**src/rtl/csr_timer.sv**
```systemverilog
// Machine timer on the CSR bus: a prescaled 64-bit mtime, a 64-bit mtimecmp and a level
// interrupt that is asserted while mtime >= mtimecmp.
module csr_timer #(
  parameter logic [11:0] BASE_ADDR = 12'hbc4,
  parameter int          DIVIDE    = 200
) (
  input  logic        clk,
  input  logic        rst,
  input  logic        read,
  input  logic [2:0]  modify,
  input  logic [31:0] wdata,
  input  logic [11:0] addr,
  output logic [31:0] rdata,
  output logic        valid,
  output logic        irq_timer
);

  localparam logic [15:0] PRESC_MAX = 16'(DIVIDE - 1);

  logic [63:0] mtime_q, mtime_d, mtime_inc;
  logic [63:0] cmp_q, cmp_d;
  logic [15:0] presc_q, presc_d;
  logic        en_q, en_d;
  logic        irq_q;
  logic        tick;

  logic [11:0] off;
  logic        sel, wr;
  logic [31:0] old, wval;
  logic        unused_mod;

  assign unused_mod = modify[2];

  // Out-of-window addresses below BASE_ADDR wrap to large offsets and miss.
  assign off   = addr - BASE_ADDR;
  assign sel   = (off <= 12'd4);
  assign wr    = sel && (modify[1:0] != 2'b00);
  assign valid = sel && (read || (modify[1:0] != 2'b00));

  always_comb begin
    old = '0;
    case (off[2:0])
      3'd0:    old = mtime_q[31:0];
      3'd1:    old = mtime_q[63:32];
      3'd2:    old = cmp_q[31:0];
      3'd3:    old = cmp_q[63:32];
      3'd4:    old = {30'b0, irq_q, en_q};
      default: old = '0;
    endcase
  end

  always_comb begin
    wval = old;
    case (modify[1:0])
      2'b01:   wval = wdata;
      2'b10:   wval = old | wdata;
      2'b11:   wval = old & ~wdata;
      default: wval = old;
    endcase
  end

  // Read-old: rdata reflects registers before any same-cycle write.
  assign rdata = valid ? old : 32'h0;

  assign tick      = en_q && (presc_q == PRESC_MAX);
  assign mtime_inc = mtime_q + 64'd1;

  always_comb begin
    mtime_d = tick ? mtime_inc : mtime_q;
    cmp_d   = cmp_q;
    en_d    = en_q;
    presc_d = presc_q;

    if (tick)      presc_d = 16'd0;
    else if (en_q) presc_d = presc_q + 16'd1;

    // A written half takes the CSR value; the other half keeps any tick carry.
    if (wr) begin
      case (off[2:0])
        3'd0: mtime_d[31:0]  = wval;
        3'd1: mtime_d[63:32] = wval;
        3'd2: cmp_d[31:0]    = wval;
        3'd3: cmp_d[63:32]   = wval;
        3'd4: begin
          en_d = wval[0];
          if (en_q && !wval[0]) presc_d = 16'd0;
        end
        default: ;
      endcase
    end
  end

  always_ff @(posedge clk or posedge rst) begin
    if (rst) begin
      mtime_q <= '0;
      cmp_q   <= '1;
      en_q    <= 1'b0;
      presc_q <= '0;
      irq_q   <= 1'b0;
    end else begin
      mtime_q <= mtime_d;
      cmp_q   <= cmp_d;
      en_q    <= en_d;
      presc_q <= presc_d;
      irq_q   <= (mtime_q >= cmp_q);
    end
  end

  assign irq_timer = irq_q;

endmodule
```
**config.mk**
```make
export PLATFORM = asap7
export DESIGN_NAME = csr_timer
export DESIGN_NICKNAME = d
export VERILOG_FILES = /design/src/rtl/csr_timer.sv
export SDC_FILE = /design/constraint.sdc
export NUM_CORES = 1
export LEC_CHECK = 0
export ABC_AREA = 1
export ABC_CLOCK_PERIOD_IN_PS = 410
export BUFFER_PORTS_ARGS = -buffer_cell BUFx3_ASAP7_75t_R
export CORE_ASPECT_RATIO = 1.75
export CORE_MARGIN = 0.5
export CORE_UTILIZATION = 57
export CORNER = BC
export CTS_CLUSTER_SIZE = 8
export DETAILED_ROUTE_END_ITERATION = 12
export MAX_ROUTING_LAYER = M5
export PLACE_DENSITY = 0.8
export SLEW_MARGIN = 20
export SYNTH_ARGS = -nofsm -noshare
export SYNTH_HDL_FRONTEND = slang
export SYNTH_SLANG_ARGS = --single-unit
```
**constraint.sdc**
```tcl
# times in ps, capacitances in fF
create_clock -name clk -period 410 [get_ports clk]
set_clock_uncertainty 5 [all_clocks]
set_input_delay 0 -clock clk [delete_from_list [all_inputs] [get_ports clk]]
set_output_delay 0 -clock clk [all_outputs]
set_load 2 [all_outputs]
```
-- After elaboration in Yosys (flattened, before gate mapping)
Cells that the tools add are included.
- flip-flop bits (word level): 146
- latch bits: 0
- bits in writable memories: 0
- bits in read-only memories: 0
- word-level logic and storage cells: 45
- memories: 0
- add/sub/neg operators: 3
- multipliers: 0
- divide/modulo/power cells: 0
- $lt $le $gt $ge: 2
- equality and inequality tests: 8
- shifts and indexed selects: 0
- mux-type cells: 12
- bitwise operators: 3
- reductions and logical operators: 11
- operators with widths (kind ; number):
    $pmux W32 S5 ; 1
    $mux W64 ; 2
    $mux W32 ; 3
    $pmux W32 S3 ; 1
    $mux W16 ; 5
    $add A64 B1 Y64 const B ; 1
    $ge A64 B64 Y1 ; 1
    $and A32 B32 Y32 ; 1
    $not A32 Y32 ; 1
    $or A32 B32 Y32 ; 1
    $add A16 B1 Y16 const B ; 1
    $eq A16 B8 Y1 const B ; 1
    $le A12 B3 Y1 const B ; 1
    $sub A12 B12 Y12 const B ; 1
    $eq A3 B2 Y1 const B ; 2
    $reduce_and A2 Y1 ; 3
    $eq A2 B2 Y1 const B ; 2
    $logic_and A1 B1 Y1 ; 4
    $eq A3 B1 Y1 const B ; 1
    $eq A3 B3 Y1 const B ; 1
    $logic_not A3 Y1 ; 1
    $eq A2 B1 Y1 const B ; 1
    $reduce_bool A2 Y1 ; 1
    $logic_not A1 Y1 ; 1
    $logic_or A1 B1 Y1 ; 1

-- Depth between registers and ports, before layout
Gate-level depths: netlist (run 1).
- depth after elaboration: 10
- gate-level depth with buffers: 14
- depth with buffers taken out: 14

-- Least setup slack after synthesis (run 1)
No wires, ideal clock.
- path type: register -> register
- start point: register mtime_q[0]
- end point: register mtime_q[41]
- setup time: 14.7 ps
- data arrival time: 226.5 ps
- slack: 163.8 ps
- stages on the path, launching flop included: 13
- path buffers: 0
- cell sequence: DFFASRHQNx1 -> NOR2x2 -> NAND2x2 -> INVx2 -> NAND2x2 -> INVx3 -> NAND2x2 -> NOR2x2 -> INVx2 -> NOR2x2 -> NAND3x1 -> XOR2x1 -> AO21x2
- longest elaborated chain between the ends: 4
- ends and longest elaborated chain (what ; line ; RTL):
    from (decl) ; 20 ; logic [63:0] mtime_q, mtime_d, mtime_inc;
    from (signal assigned) ; 101 ; mtime_q <= mtime_d;
    $add A64 B1 Y64 (*) ; 66 ; assign mtime_inc = mtime_q + 64'd1;
    $mux W64 (*) ; 69 ; mtime_d = tick ? mtime_inc : mtime_q;
    $mux W32 ; 79 ; case (off[2:0])
    $mux W64 (*) ; 78 ; if (wr) begin
    via mtime_d[41] ; 20 ;
Mark *: on every way through the listed nets, which the timed path passes. The rest lies on a longest branch.
A chain may end at the register's enable or synchronous reset.

-- Worst setup path after layout (run 1)
- start point: register en_q
- end point: register mtime_q[62]
- longest elaborated chain between the ends: 4
- ends and longest elaborated chain (what ; line ; RTL):
    from (decl) ; 23 ; logic en_q, en_d;
    from (signal assigned) ; 103 ; en_q <= en_d;
    $logic_and A1 B1 Y1 (*) ; 65 ; assign tick = en_q && (presc_q == PRESC_MAX);
    $mux W64 (*) ; 69 ;
    $mux W32 ; 79 ;
    $mux W64 (*) ; 78 ;
    via mtime_d[62] ; 20 ;
Marked as above.

==> key figures, run 1 <==
Run status
  • Status: finished, final reports clean

Timing
  • FMAX: 3350 MHz
  • Crit path time final: 299 ps
  • Slew @ Worst Pin: 138 ps
  • Tcrit/Tclk final: 72.9%
  • Total Neg Setup Slack: 0 ps
  • Count of final setup violators: 0
  • Pins Over Slew Limit: 0
  • Unrepaired setup endpoints after global routing: false
  • Final Hold Viols: 0
  • Worst slew margin: 56.9%

Floorplanning
  • Initial Util: 57.9%
  • Core Area: 339 µm²
  • Die area: 383 µm²
  • Io pins: 84
  • Die Y: 25.5 µm
  • Chip Width: 15.0 µm
  • Row count: 90

Logic synthesis
  • Synth top area cells: DFFASRHQNx1 28%, NOR2x1 14%, AO21x1 7.0%
  • Largest area contributor in the netlist: DFFASRHQNx1
  • Count of different cell masters after synthesis: 46
  • Syn Std Cell Area: 196 µm²
  • Synthesized instance count: 1,635
  • Top FF cell, synth: DFFASRHQNx1
  • Ys Warns: 1
  • Share of the synthesized area in the top cell type: 28.2%
  • FF+latch count, synth: 146
  • Post-synthesis sequential area ratio: 28.2%
  • Syn_area_per_cell: 0.120 µm²
  • FFs w/ async S/R, synth: 100%

Clock network
  • Root buffer cell: BUFx8
  • Clk sink count: 146
  • Cts repair resizes: 0
  • CTS Buf Count: 17
  • Clock buffer depth: 2
  • Skew-Pair Late Insertion Delay: 63 ps
  • CTS tree: built
  • Clock transition at path regs: 11 ps
  • Max H-tree Level: 4

Critical path
  • Cell mode on critical path: NAND2x2
  • Worst R2R Path Depth: 11
  • Flop2flop setup slack: 111 ps
  • CP peak stage delay: 69 ps
  • Sequence of cells on the critical path: INVx3, NAND2x1, NOR3x1, NAND3x2, NOR3x2, NAND2x2, NOR2x2, NAND2x2, OAI21x1, AOI21x1, BUFx2
  • FF-to-FF End: mtime_q[62]$_DFF_PP0_
  • CP max FO: 8
  • Crit end category: flip-flop
  • Slowest CP cell: DFFASRHQNx1
  • Crit Path Class: reg -> reg
  • CP arrival: 340 ps
  • R2R Path Start: en_q$_DFFE_PP0P_
  • Startpoint types: flip-flop
  • CP startpoint: en_q$_DFFE_PP0P_
  • Req. time, crit path: 451 ps

Layout
  • Fillers: 1,791
  • Syn-to-layout area delta: 16.9%
  • Layout net count: 2,035
  • Share of layout cells above drive strength 1: 25.9%
  • Ant diodes: 0

Global routing
  • Largest net degree at the start of global routing: 61
  • Vias in the first global route: 15,106
  • Tot GR Track Use: 23.4%
  • Grt total ovfl: 0
  • Global-route wire length before repair: 8.34 mm

Routing
  • Drt pass-1 iters: 4
  • Initial DRC Count: 304
  • Routed WL per cell: 2.58 µm
  • # DRC: 0
  • Drt via density: 7.52
  • Antenna-violating nets left: 0
  • DR vias: 16,384
  • Routed WL: 5.63 mm

Hold path
  • Worst hold start: wdata[14]
  • WHS Endpoint: mtime_q[46]$_DFF_PP0_
  • Worst min path class: in -> reg
  • WHS Path Cells: 7

Place
  • Port-buffer cells: 82
  • Routability cong.: 0.724
  • Final HPWL DP: 4.24 mm

Pwr
  • Overall power: 0.00151 W
  • Power per cell area: 6610 nW/µm²
  • VDD IR max: 3.82 mV
  • Static leakage: 137 nW

Job
  • MaxCap Viol Count: 0
==> routing by layer <==
layer / up-vias / routed length, µm / track usage [%]
M1: 5931 / - / -
M2: 8882 / 1470 / 31.8
M3: 1301 / 3150 / 42.0
M4: 270 / 584 / 3.99
M5: 0 / 421 / 8.93
M6: 0 / 0 / -
M7: - / 0 / -
==> timing repair <==
action                    in CTS  in global routing
hold buffers                 154                  2
setup buffers                  0                  0
hold endpoints to repair     191                 22
==> metrics by stage <==
step	setup WS, ps	cells	area, µm²	util [%]	hold WS, ps
6_report	111	2178	229	67.7	1.88
5_1_grt	103	2178	229	67.7	1.47
4_1_cts	117	2175	229	67.5	0.0679
3_5_place_dp	98.9	1989	210	62.2	28.2
3_3_place_gp	103	1989	210	62.2	27.1
2_1_floorplan	164	1780	202	-	11.7
==> worst max path at each step <==
| stage | to | slack [ps] | cells after the start |
|---|---|---|---|
| floorplan | mtime_q[41]$_DFF_PP0_ | 164 | 12 |
| global placement | mtime_q[43]$_DFF_PP0_ | 103 | 9 |
| detailed placement | mtime_q[55]$_DFF_PP0_ | 99 | 9 |
| CTS | mtime_q[62]$_DFF_PP0_ | 117 | 11 |
| global route | mtime_q[62]$_DFF_PP0_ | 103 | 11 |
| finish | mtime_q[62]$_DFF_PP0_ | 111 | 11 |
==> cell families (layout without fill, tap and decap cells) <==
group                    after synthesis  count (layout)  share of synthesized area (%)
AO/OA/AOI/OAI                        376             376                           20.7
buffers and inverters                301             519                           8.31
AND/OR/NAND/NOR                      741             741                           37.1
other                                  1             146                         0.0223
adder cells (fa/ha/maj)               10              10                          0.670
XOR/XNOR                              60              60                           4.93
flip-flops                           146             146                           28.2
==> worst max-delay path, delay by kind of cell (launching register included) <==
family / cells / cell delay, ps
buf+inv: 2 / 32
flops: 1 / 69
compound gates: 2 / 20
simple gates: 7 / 150
==> state kept, by name, summed over array words and instances, names as in the netlist <==
signal	cells
cmp_q	64
en_q	1
presc_q	16
mtime_q	64
irq_timer	1
==> cell type report <==
type	instances	area [µm²]	share of cell area, %
Clock buffer	22	6.04	2.63
Multi-Input combinational cell	1187	124	54.3
Timing Repair Buffer	254	20.4	8.88
Tie cell	146	6.39	2.79
Clock inverter	10	0.904	0.395
Inverter	233	10.5	4.59
Sequential cell	146	55.3	24.2
Tap cell	180	5.25	2.29
==> report_power, final <==
group | internal, W | total, W | switching, W | leakage, nW
clock network | 0.000433 | 0.000701 | 0.000268 | 6.68
registers | 0.000458 | 0.000498 | 0.0000397 | 17.9
logic | 0.000137 | 0.000315 | 0.000178 | 113
==> cells in the mapped netlist (all sizes together), types with 27 or more instances <==
cell / n
BUF: 68
AOI21: 46
OA21: 27
XOR2: 42
OR4: 28
AO32: 37
AO21: 162
NAND3: 36
INV: 233
NOR2: 324
OAI21: 44
NAND2: 166
AND2: 62
AND3: 66
DFFASRHQN: 146
==> cell usage in the layout, fill, tap and decap left out, drive strengths merged, types with 14 or more instances in the layout <==
cell type,netlist,layout
NOR2,324,324
BUF,68,276
INV,233,243
NAND2,166,166
AO21,162,162
DFFASRHQN,146,146
TIEHI,1,146
AND3,66,66
AND2,62,62
AOI21,46,46
OAI21,44,44
XOR2,42,42
AO32,37,37
NAND3,36,36
OR4,28,28
OA21,27,27
AND4,23,23
NOR3,21,21
XNOR2,18,18
AOI22,14,14
Power figures use the tool's default switching activity.
==> run 2: changes to the inputs <==
--- a/config.mk
+++ b/config.mk
@@ -6,7 +6,7 @@
 export NUM_CORES = 1
 export LEC_CHECK = 0
 export ABC_AREA = 1
-export ABC_CLOCK_PERIOD_IN_PS = 410
+export ABC_CLOCK_PERIOD_IN_PS = 270
 export BUFFER_PORTS_ARGS = -buffer_cell BUFx3_ASAP7_75t_R
 export CORE_ASPECT_RATIO = 1.75
 export CORE_MARGIN = 0.5
==> constraint.sdc (replaced) <==
# times in ps, capacitances in fF
create_clock -name clk -period 270 [get_ports clk]
set_clock_uncertainty 5 [all_clocks]
set_input_delay 0 -clock clk [delete_from_list [all_inputs] [get_ports clk]]
set_output_delay 0 -clock clk [all_outputs]
set_load 2 [all_outputs]
==> key figures, run 2 (synthesis gave the netlist of run 1 again) <==
Run status
  • Status: finished, final reports clean

Clock network
  • Clock transition at path regs: 12 ps
  • Clk sink count: 146
  • Skew-Pair Late Insertion Delay: 62 ps
  • Max H-tree Level: 4
  • CTS tree: built
  • Clock buffer depth: 2
  • CTS Buf Count: 17
  • Root buffer cell: BUFx8

Global routing
  • Largest net degree at the start of global routing: 40
  • Tot GR Track Use: 24.1%
  • Vias in the first global route: 15,481
  • Grt total ovfl: 0
  • Global-route wire length before repair: 8.50 mm

Critical path
  • Req. time, crit path: 309 ps
  • CP arrival: 305 ps
  • Crit Path Class: reg -> reg
  • R2R Path Start: presc_q[0]$_DFF_PP0_
  • CP max FO: 6
  • Flop2flop setup slack: 4 ps
  • Startpoint types: flip-flop
  • CP startpoint: presc_q[0]$_DFF_PP0_
  • Crit end category: flip-flop

Pwr
  • Power per cell area: 9910 nW/µm²
  • VDD IR max: 6.14 mV
  • Static leakage: 145 nW

Floorplanning
  • Die area: 383 µm²
  • Core Area: 339 µm²
  • Initial Util: 57.9%
  • Chip Width: 15.0 µm
  • Row count: 90
  • Io pins: 84
  • Die Y: 25.5 µm

Hold path
  • Worst hold start: wdata[30]
  • Worst min path class: in -> reg

Routing
  • # DRC: 0
  • Drt pass-1 iters: 4
  • Initial DRC Count: 279
  • WL M2: 1.46 mm
  • Antenna-violating nets left: 0
  • Drt via density: 7.45
  • Routed WL per cell: 2.59 µm
  • DR vias: 16,659
  • WL M3: 3.28 mm
  • Routed wl M4: 597 µm
  • Routed WL: 5.79 mm

Timing
  • Final Hold Viols: 0
  • Setup WS post-layout: 4.17 ps
  • FMAX: 3760 MHz
  • Worst slew margin: 62.7%
  • Tcrit/Tclk final: 98.5%
  • Total Neg Setup Slack: 0 ps
  • Crit path time final: 266 ps
  • Slew @ Worst Pin: 119 ps
  • Pins Over Slew Limit: 0
  • Count of final setup violators: 0

Layout
  • Commonest non-fill, non-tap cells in the layout: 311 x NOR2x1, 218 x INVx1, 157 x AO21x1, 157 x BUFx3, 150 x NAND2x1
  • Syn-to-layout area delta: 19.8%
  • Ant diodes: 0
  • Layout net count: 2,093
  • Biggest regs: cmp_q x64, mtime_q x64, presc_q x16
  • Share of layout cells above drive strength 1: 28.0%
  • Most common cell after layout, fill and taps aside: NOR2x1
  • Design Area, Final: 235 µm²

Place
  • Placed Instance Area: 217 µm²
  • Port-buffer cells: 82
  • Final HPWL DP: 4.54 mm
  • Setup WS pre-CTS: 10.4 ps
  • Routability cong.: 0.729

Job
  • MaxCap Viol Count: 0
==> run 2: layout make-up <==
class / count / area (µm²)
Fill cell: 1773 / 104
Clock inverter: 10 / 0.919
Sequential cell: 146 / 55.3
Tap cell: 180 / 5.25
Multi-Input combinational cell: 1187 / 124
Clock buffer: 22 / 5.93
Timing Repair Buffer: 312 / 26.1
Tie cell: 146 / 6.39
Inverter: 233 / 10.5
==> run 2: repair_timing <==
item | in CTS | in global routing
setup buffers | 0 | 2
endpoints found under the hold margin | 245 | 0
resized for setup | 0 | 0
setup endpoints to repair | 0 | 9
hold buffers | 144 | 0
==> run 2: worst max-delay path, cell delays in order, from the launching register on <==
cell	delay, ps
DFFASRHQNx1	53
NOR2x2	19
NAND2x1	14
INVx1	17
NAND3x2	31
NOR3x2	29
NAND2x2	18
NOR2x2	16
NAND2x2	18
XOR2x1	10
AOI21x1	10
==> run 2: power breakdown <==
| part | internal (W) | switching [W] |
|---|---|---|
| logic | 0.000235 | 0.000305 |
| registers | 0.000695 | 0.0000382 |
| clock network | 0.000645 | 0.000407 |
| total | 0.00158 | 0.000750 |
==> run 2: layer usage <==
layer	vias up	GRT usage (%)	share of wire (%)
M1	6048	-	-
M2	9023	32.4	25
M3	1346	44.5	57
M4	242	2.73	10
M5	0	9.47	7.7
M6	0	-	0
M7	-	-	0
==> run 2: through the flow <==
step	total power, W	utilization, %	std cells	hold WS [ps]
after floorplan	0.00113	-	1780	11.7
after global routing	0.00237	69.3	2236	0.0914
after global placement	0.00121	64.2	2058	22.4
final	0.00233	69.3	2236	1.20
after detailed placement	0.00122	64.2	2058	22.4
after CTS	0.00231	69.3	2234	0.415
==> run 2: path summary, 6_finish.rpt <==
path                                    endpoint  depth (start not counted)
max in group asynchronous  cmp_q[30]$_DFFE_PP1P_                          7
hold reg to reg            cmp_q[51]$_DFFE_PP1P_                          2
hold / removal             cmp_q[62]$_DFFE_PP1P_                          6
min in group asynchronous    irq_timer$_DFF_PP0_                          7
setup reg to reg           mtime_q[46]$_DFF_PP0_                         10
setup / recovery           mtime_q[46]$_DFF_PP0_                         10
==> run 3: changes to the inputs <==
--- a/config.mk
+++ b/config.mk
@@ -14,6 +14,7 @@
 export CORNER = BC
 export CTS_CLUSTER_SIZE = 8
 export DETAILED_ROUTE_END_ITERATION = 12
+export HOLD_SLACK_MARGIN = 15.0
 export MAX_ROUTING_LAYER = M5
 export PLACE_DENSITY = 0.8
 export SLEW_MARGIN = 20
==> key figures, run 3 (synthesis gave the netlist of run 1 again) <==
Run status
  • Status: finished, final reports clean

Critical path
  • CP arrival: 304 ps
  • CP max FO: 4
  • R2R Path Start: presc_q[14]$_DFF_PP0_
  • Startpoint types: flip-flop
  • Crit end category: flip-flop
  • Crit Path Class: reg -> reg
  • FF-to-FF End: mtime_q[30]$_DFF_PP0_
  • Req. time, crit path: 309 ps
  • Worst R2R Path Depth: 12
  • Flop2flop setup slack: 5 ps

Floorplanning
  • Core Area: 339 µm²
  • Initial Util: 57.9%
  • Io pins: 84
  • Die area: 383 µm²
  • Row count: 90
  • Chip Width: 15.0 µm
  • Die Y: 25.5 µm

Timing
  • Worst hold slack: 16.8 ps
  • FMAX: 3770 MHz
  • Crit path time final: 265 ps
  • Pins Over Slew Limit: 0
  • Tcrit/Tclk final: 98.1%
  • Count of final setup violators: 0
  • Final Hold Viols: 0
  • Slew @ Worst Pin: 134 ps
  • Worst slew margin: 58.1%

Clock network
  • Max H-tree Level: 4
  • Clk sink count: 146
  • CTS tree: built
  • Clock buffer depth: 2
  • Skew-Pair Late Insertion Delay: 61 ps
  • Root buffer cell: BUFx8
  • CTS Buf Count: 17
  • Clock transition at path regs: 12 ps

Routing
  • DR vias: 17,088
  • WL M3: 3.38 mm
  • Routed WL: 5.95 mm
  • Routed wl M4: 657 µm
  • WL M2: 1.46 mm
  • Initial DRC Count: 337
  • Routed WL per cell: 2.53 µm
  • Antenna-violating nets left: 0
  • # DRC: 0
  • Drt via density: 7.28
  • Drt pass-1 iters: 4

Pwr
  • Power per cell area: 9700 nW/µm²
  • Static leakage: 152 nW
  • VDD IR max: 6.19 mV

Global routing
  • Grt total ovfl: 0
  • Vias in the first global route: 16,149
  • Global-route wire length before repair: 8.74 mm
  • Tot GR Track Use: 24.7%
  • Largest net degree at the start of global routing: 40

Hold path
  • Worst min path class: in -> async

Layout
  • Share of layout cells above drive strength 1: 31.7%
  • Biggest regs: cmp_q x64, mtime_q x64, presc_q x16
  • Most common cell after layout, fill and taps aside: NOR2x1
  • Fillers: 1,706
  • Ant diodes: 0
  • Design Area, Final: 243 µm²
  • Syn-to-layout area delta: 24.0%
  • Layout net count: 2,204
  • Commonest non-fill, non-tap cells in the layout: 311 x NOR2x1, 253 x BUFx2, 218 x INVx1

Job
  • MaxCap Viol Count: 0

Place
  • Placed Instance Area: 217 µm²
  • Routability cong.: 0.729
  • Port-buffer cells: 82
  • Final HPWL DP: 4.54 mm
## run 3: power breakdown
group	leakage [nW]	total (W)	internal (W)	switching [W]
clock	6.58	0.00105	0.000644	0.000408
sequential	17.9	0.000732	0.000695	0.0000368
combinational	128	0.000574	0.000258	0.000315
total	152	0.00236	0.00160	0.000760
## run 3: worst max-delay path, cell delays in order (launching register included)
cell,delay [ps]
DFFASRHQNx1,49
BUFx3,21
AND2x2,18
NAND2x1,10
NOR2x1,12
NAND2x1,16
NOR2x1,17
NAND2x1,17
BUFx6f,15
NOR3x1,19
XOR2x2,26
NOR2x1,7
AO21x1,14
## run 3: worst max path at each step
stage | slack (ps) | to | startpoint | cells past startpoint
2_1_floorplan | 24 | mtime_q[41]$_DFF_PP0_ | mtime_q[0]$_DFF_PP0_ | 12
3_3_place_gp | 16 | mtime_q[46]$_DFF_PP0_ | presc_q[0]$_DFF_PP0_ | 10
3_5_place_dp | 10 | mtime_q[46]$_DFF_PP0_ | presc_q[0]$_DFF_PP0_ | 10
4_1_cts | 3 | mtime_q[24]$_DFF_PP0_ | presc_q[0]$_DFF_PP0_ | 11
5_1_grt | -0.6 | mtime_q[16]$_DFF_PP0_ | presc_q[14]$_DFF_PP0_ | 13
6_report | 5 | mtime_q[30]$_DFF_PP0_ | presc_q[14]$_DFF_PP0_ | 12
## run 3: layout make-up
class	instances	area, µm²	area share, %
Timing Repair Buffer	423	34.4	14.1
Multi-Input combinational cell	1187	124	51.2
Sequential cell	146	55.3	22.8
Clock buffer	22	5.93	2.44
Tap cell	180	5.25	2.16
Clock inverter	10	0.919	0.378
Tie cell	146	6.39	2.63
Inverter	233	10.5	4.33
## run 3: stage by stage
step | util (%) | worst slack [ps] | std cells | setup TNS [ps] | total power [W]
finish | 71.8 | 5.02 | 2347 | 0 | 0.00236
global route | 71.8 | -0.561 | 2347 | -0.561 | 0.00241
CTS | 71.6 | 2.70 | 2340 | 0 | 0.00234
detailed placement | 64.2 | 10.4 | 2058 | 0 | 0.00122
global placement | 64.2 | 16.4 | 2058 | 0 | 0.00121
floorplan | - | 23.8 | 1780 | 0 | 0.00113
## run 3: repair_timing
action                                  4_1_cts  5_1_grt
endpoints found under the setup margin        0       15
setup buffers                                 0        7
hold endpoints to repair                    259        0
resized for setup                             0        1
hold buffers                                250        0
## run 3: metal layers
| metal | global-route usage (%) | part of all wire, % | up-vias |
|---|---|---|---|
| M7 | - | 0 | - |
| M6 | - | 0 | 0 |
| M5 | 9.81 | 7.6 | 0 |
| M4 | 3.40 | 11 | 241 |
| M3 | 45.7 | 57 | 1341 |
| M2 | 32.5 | 24 | 9235 |
| M1 | - | - | 6271 |
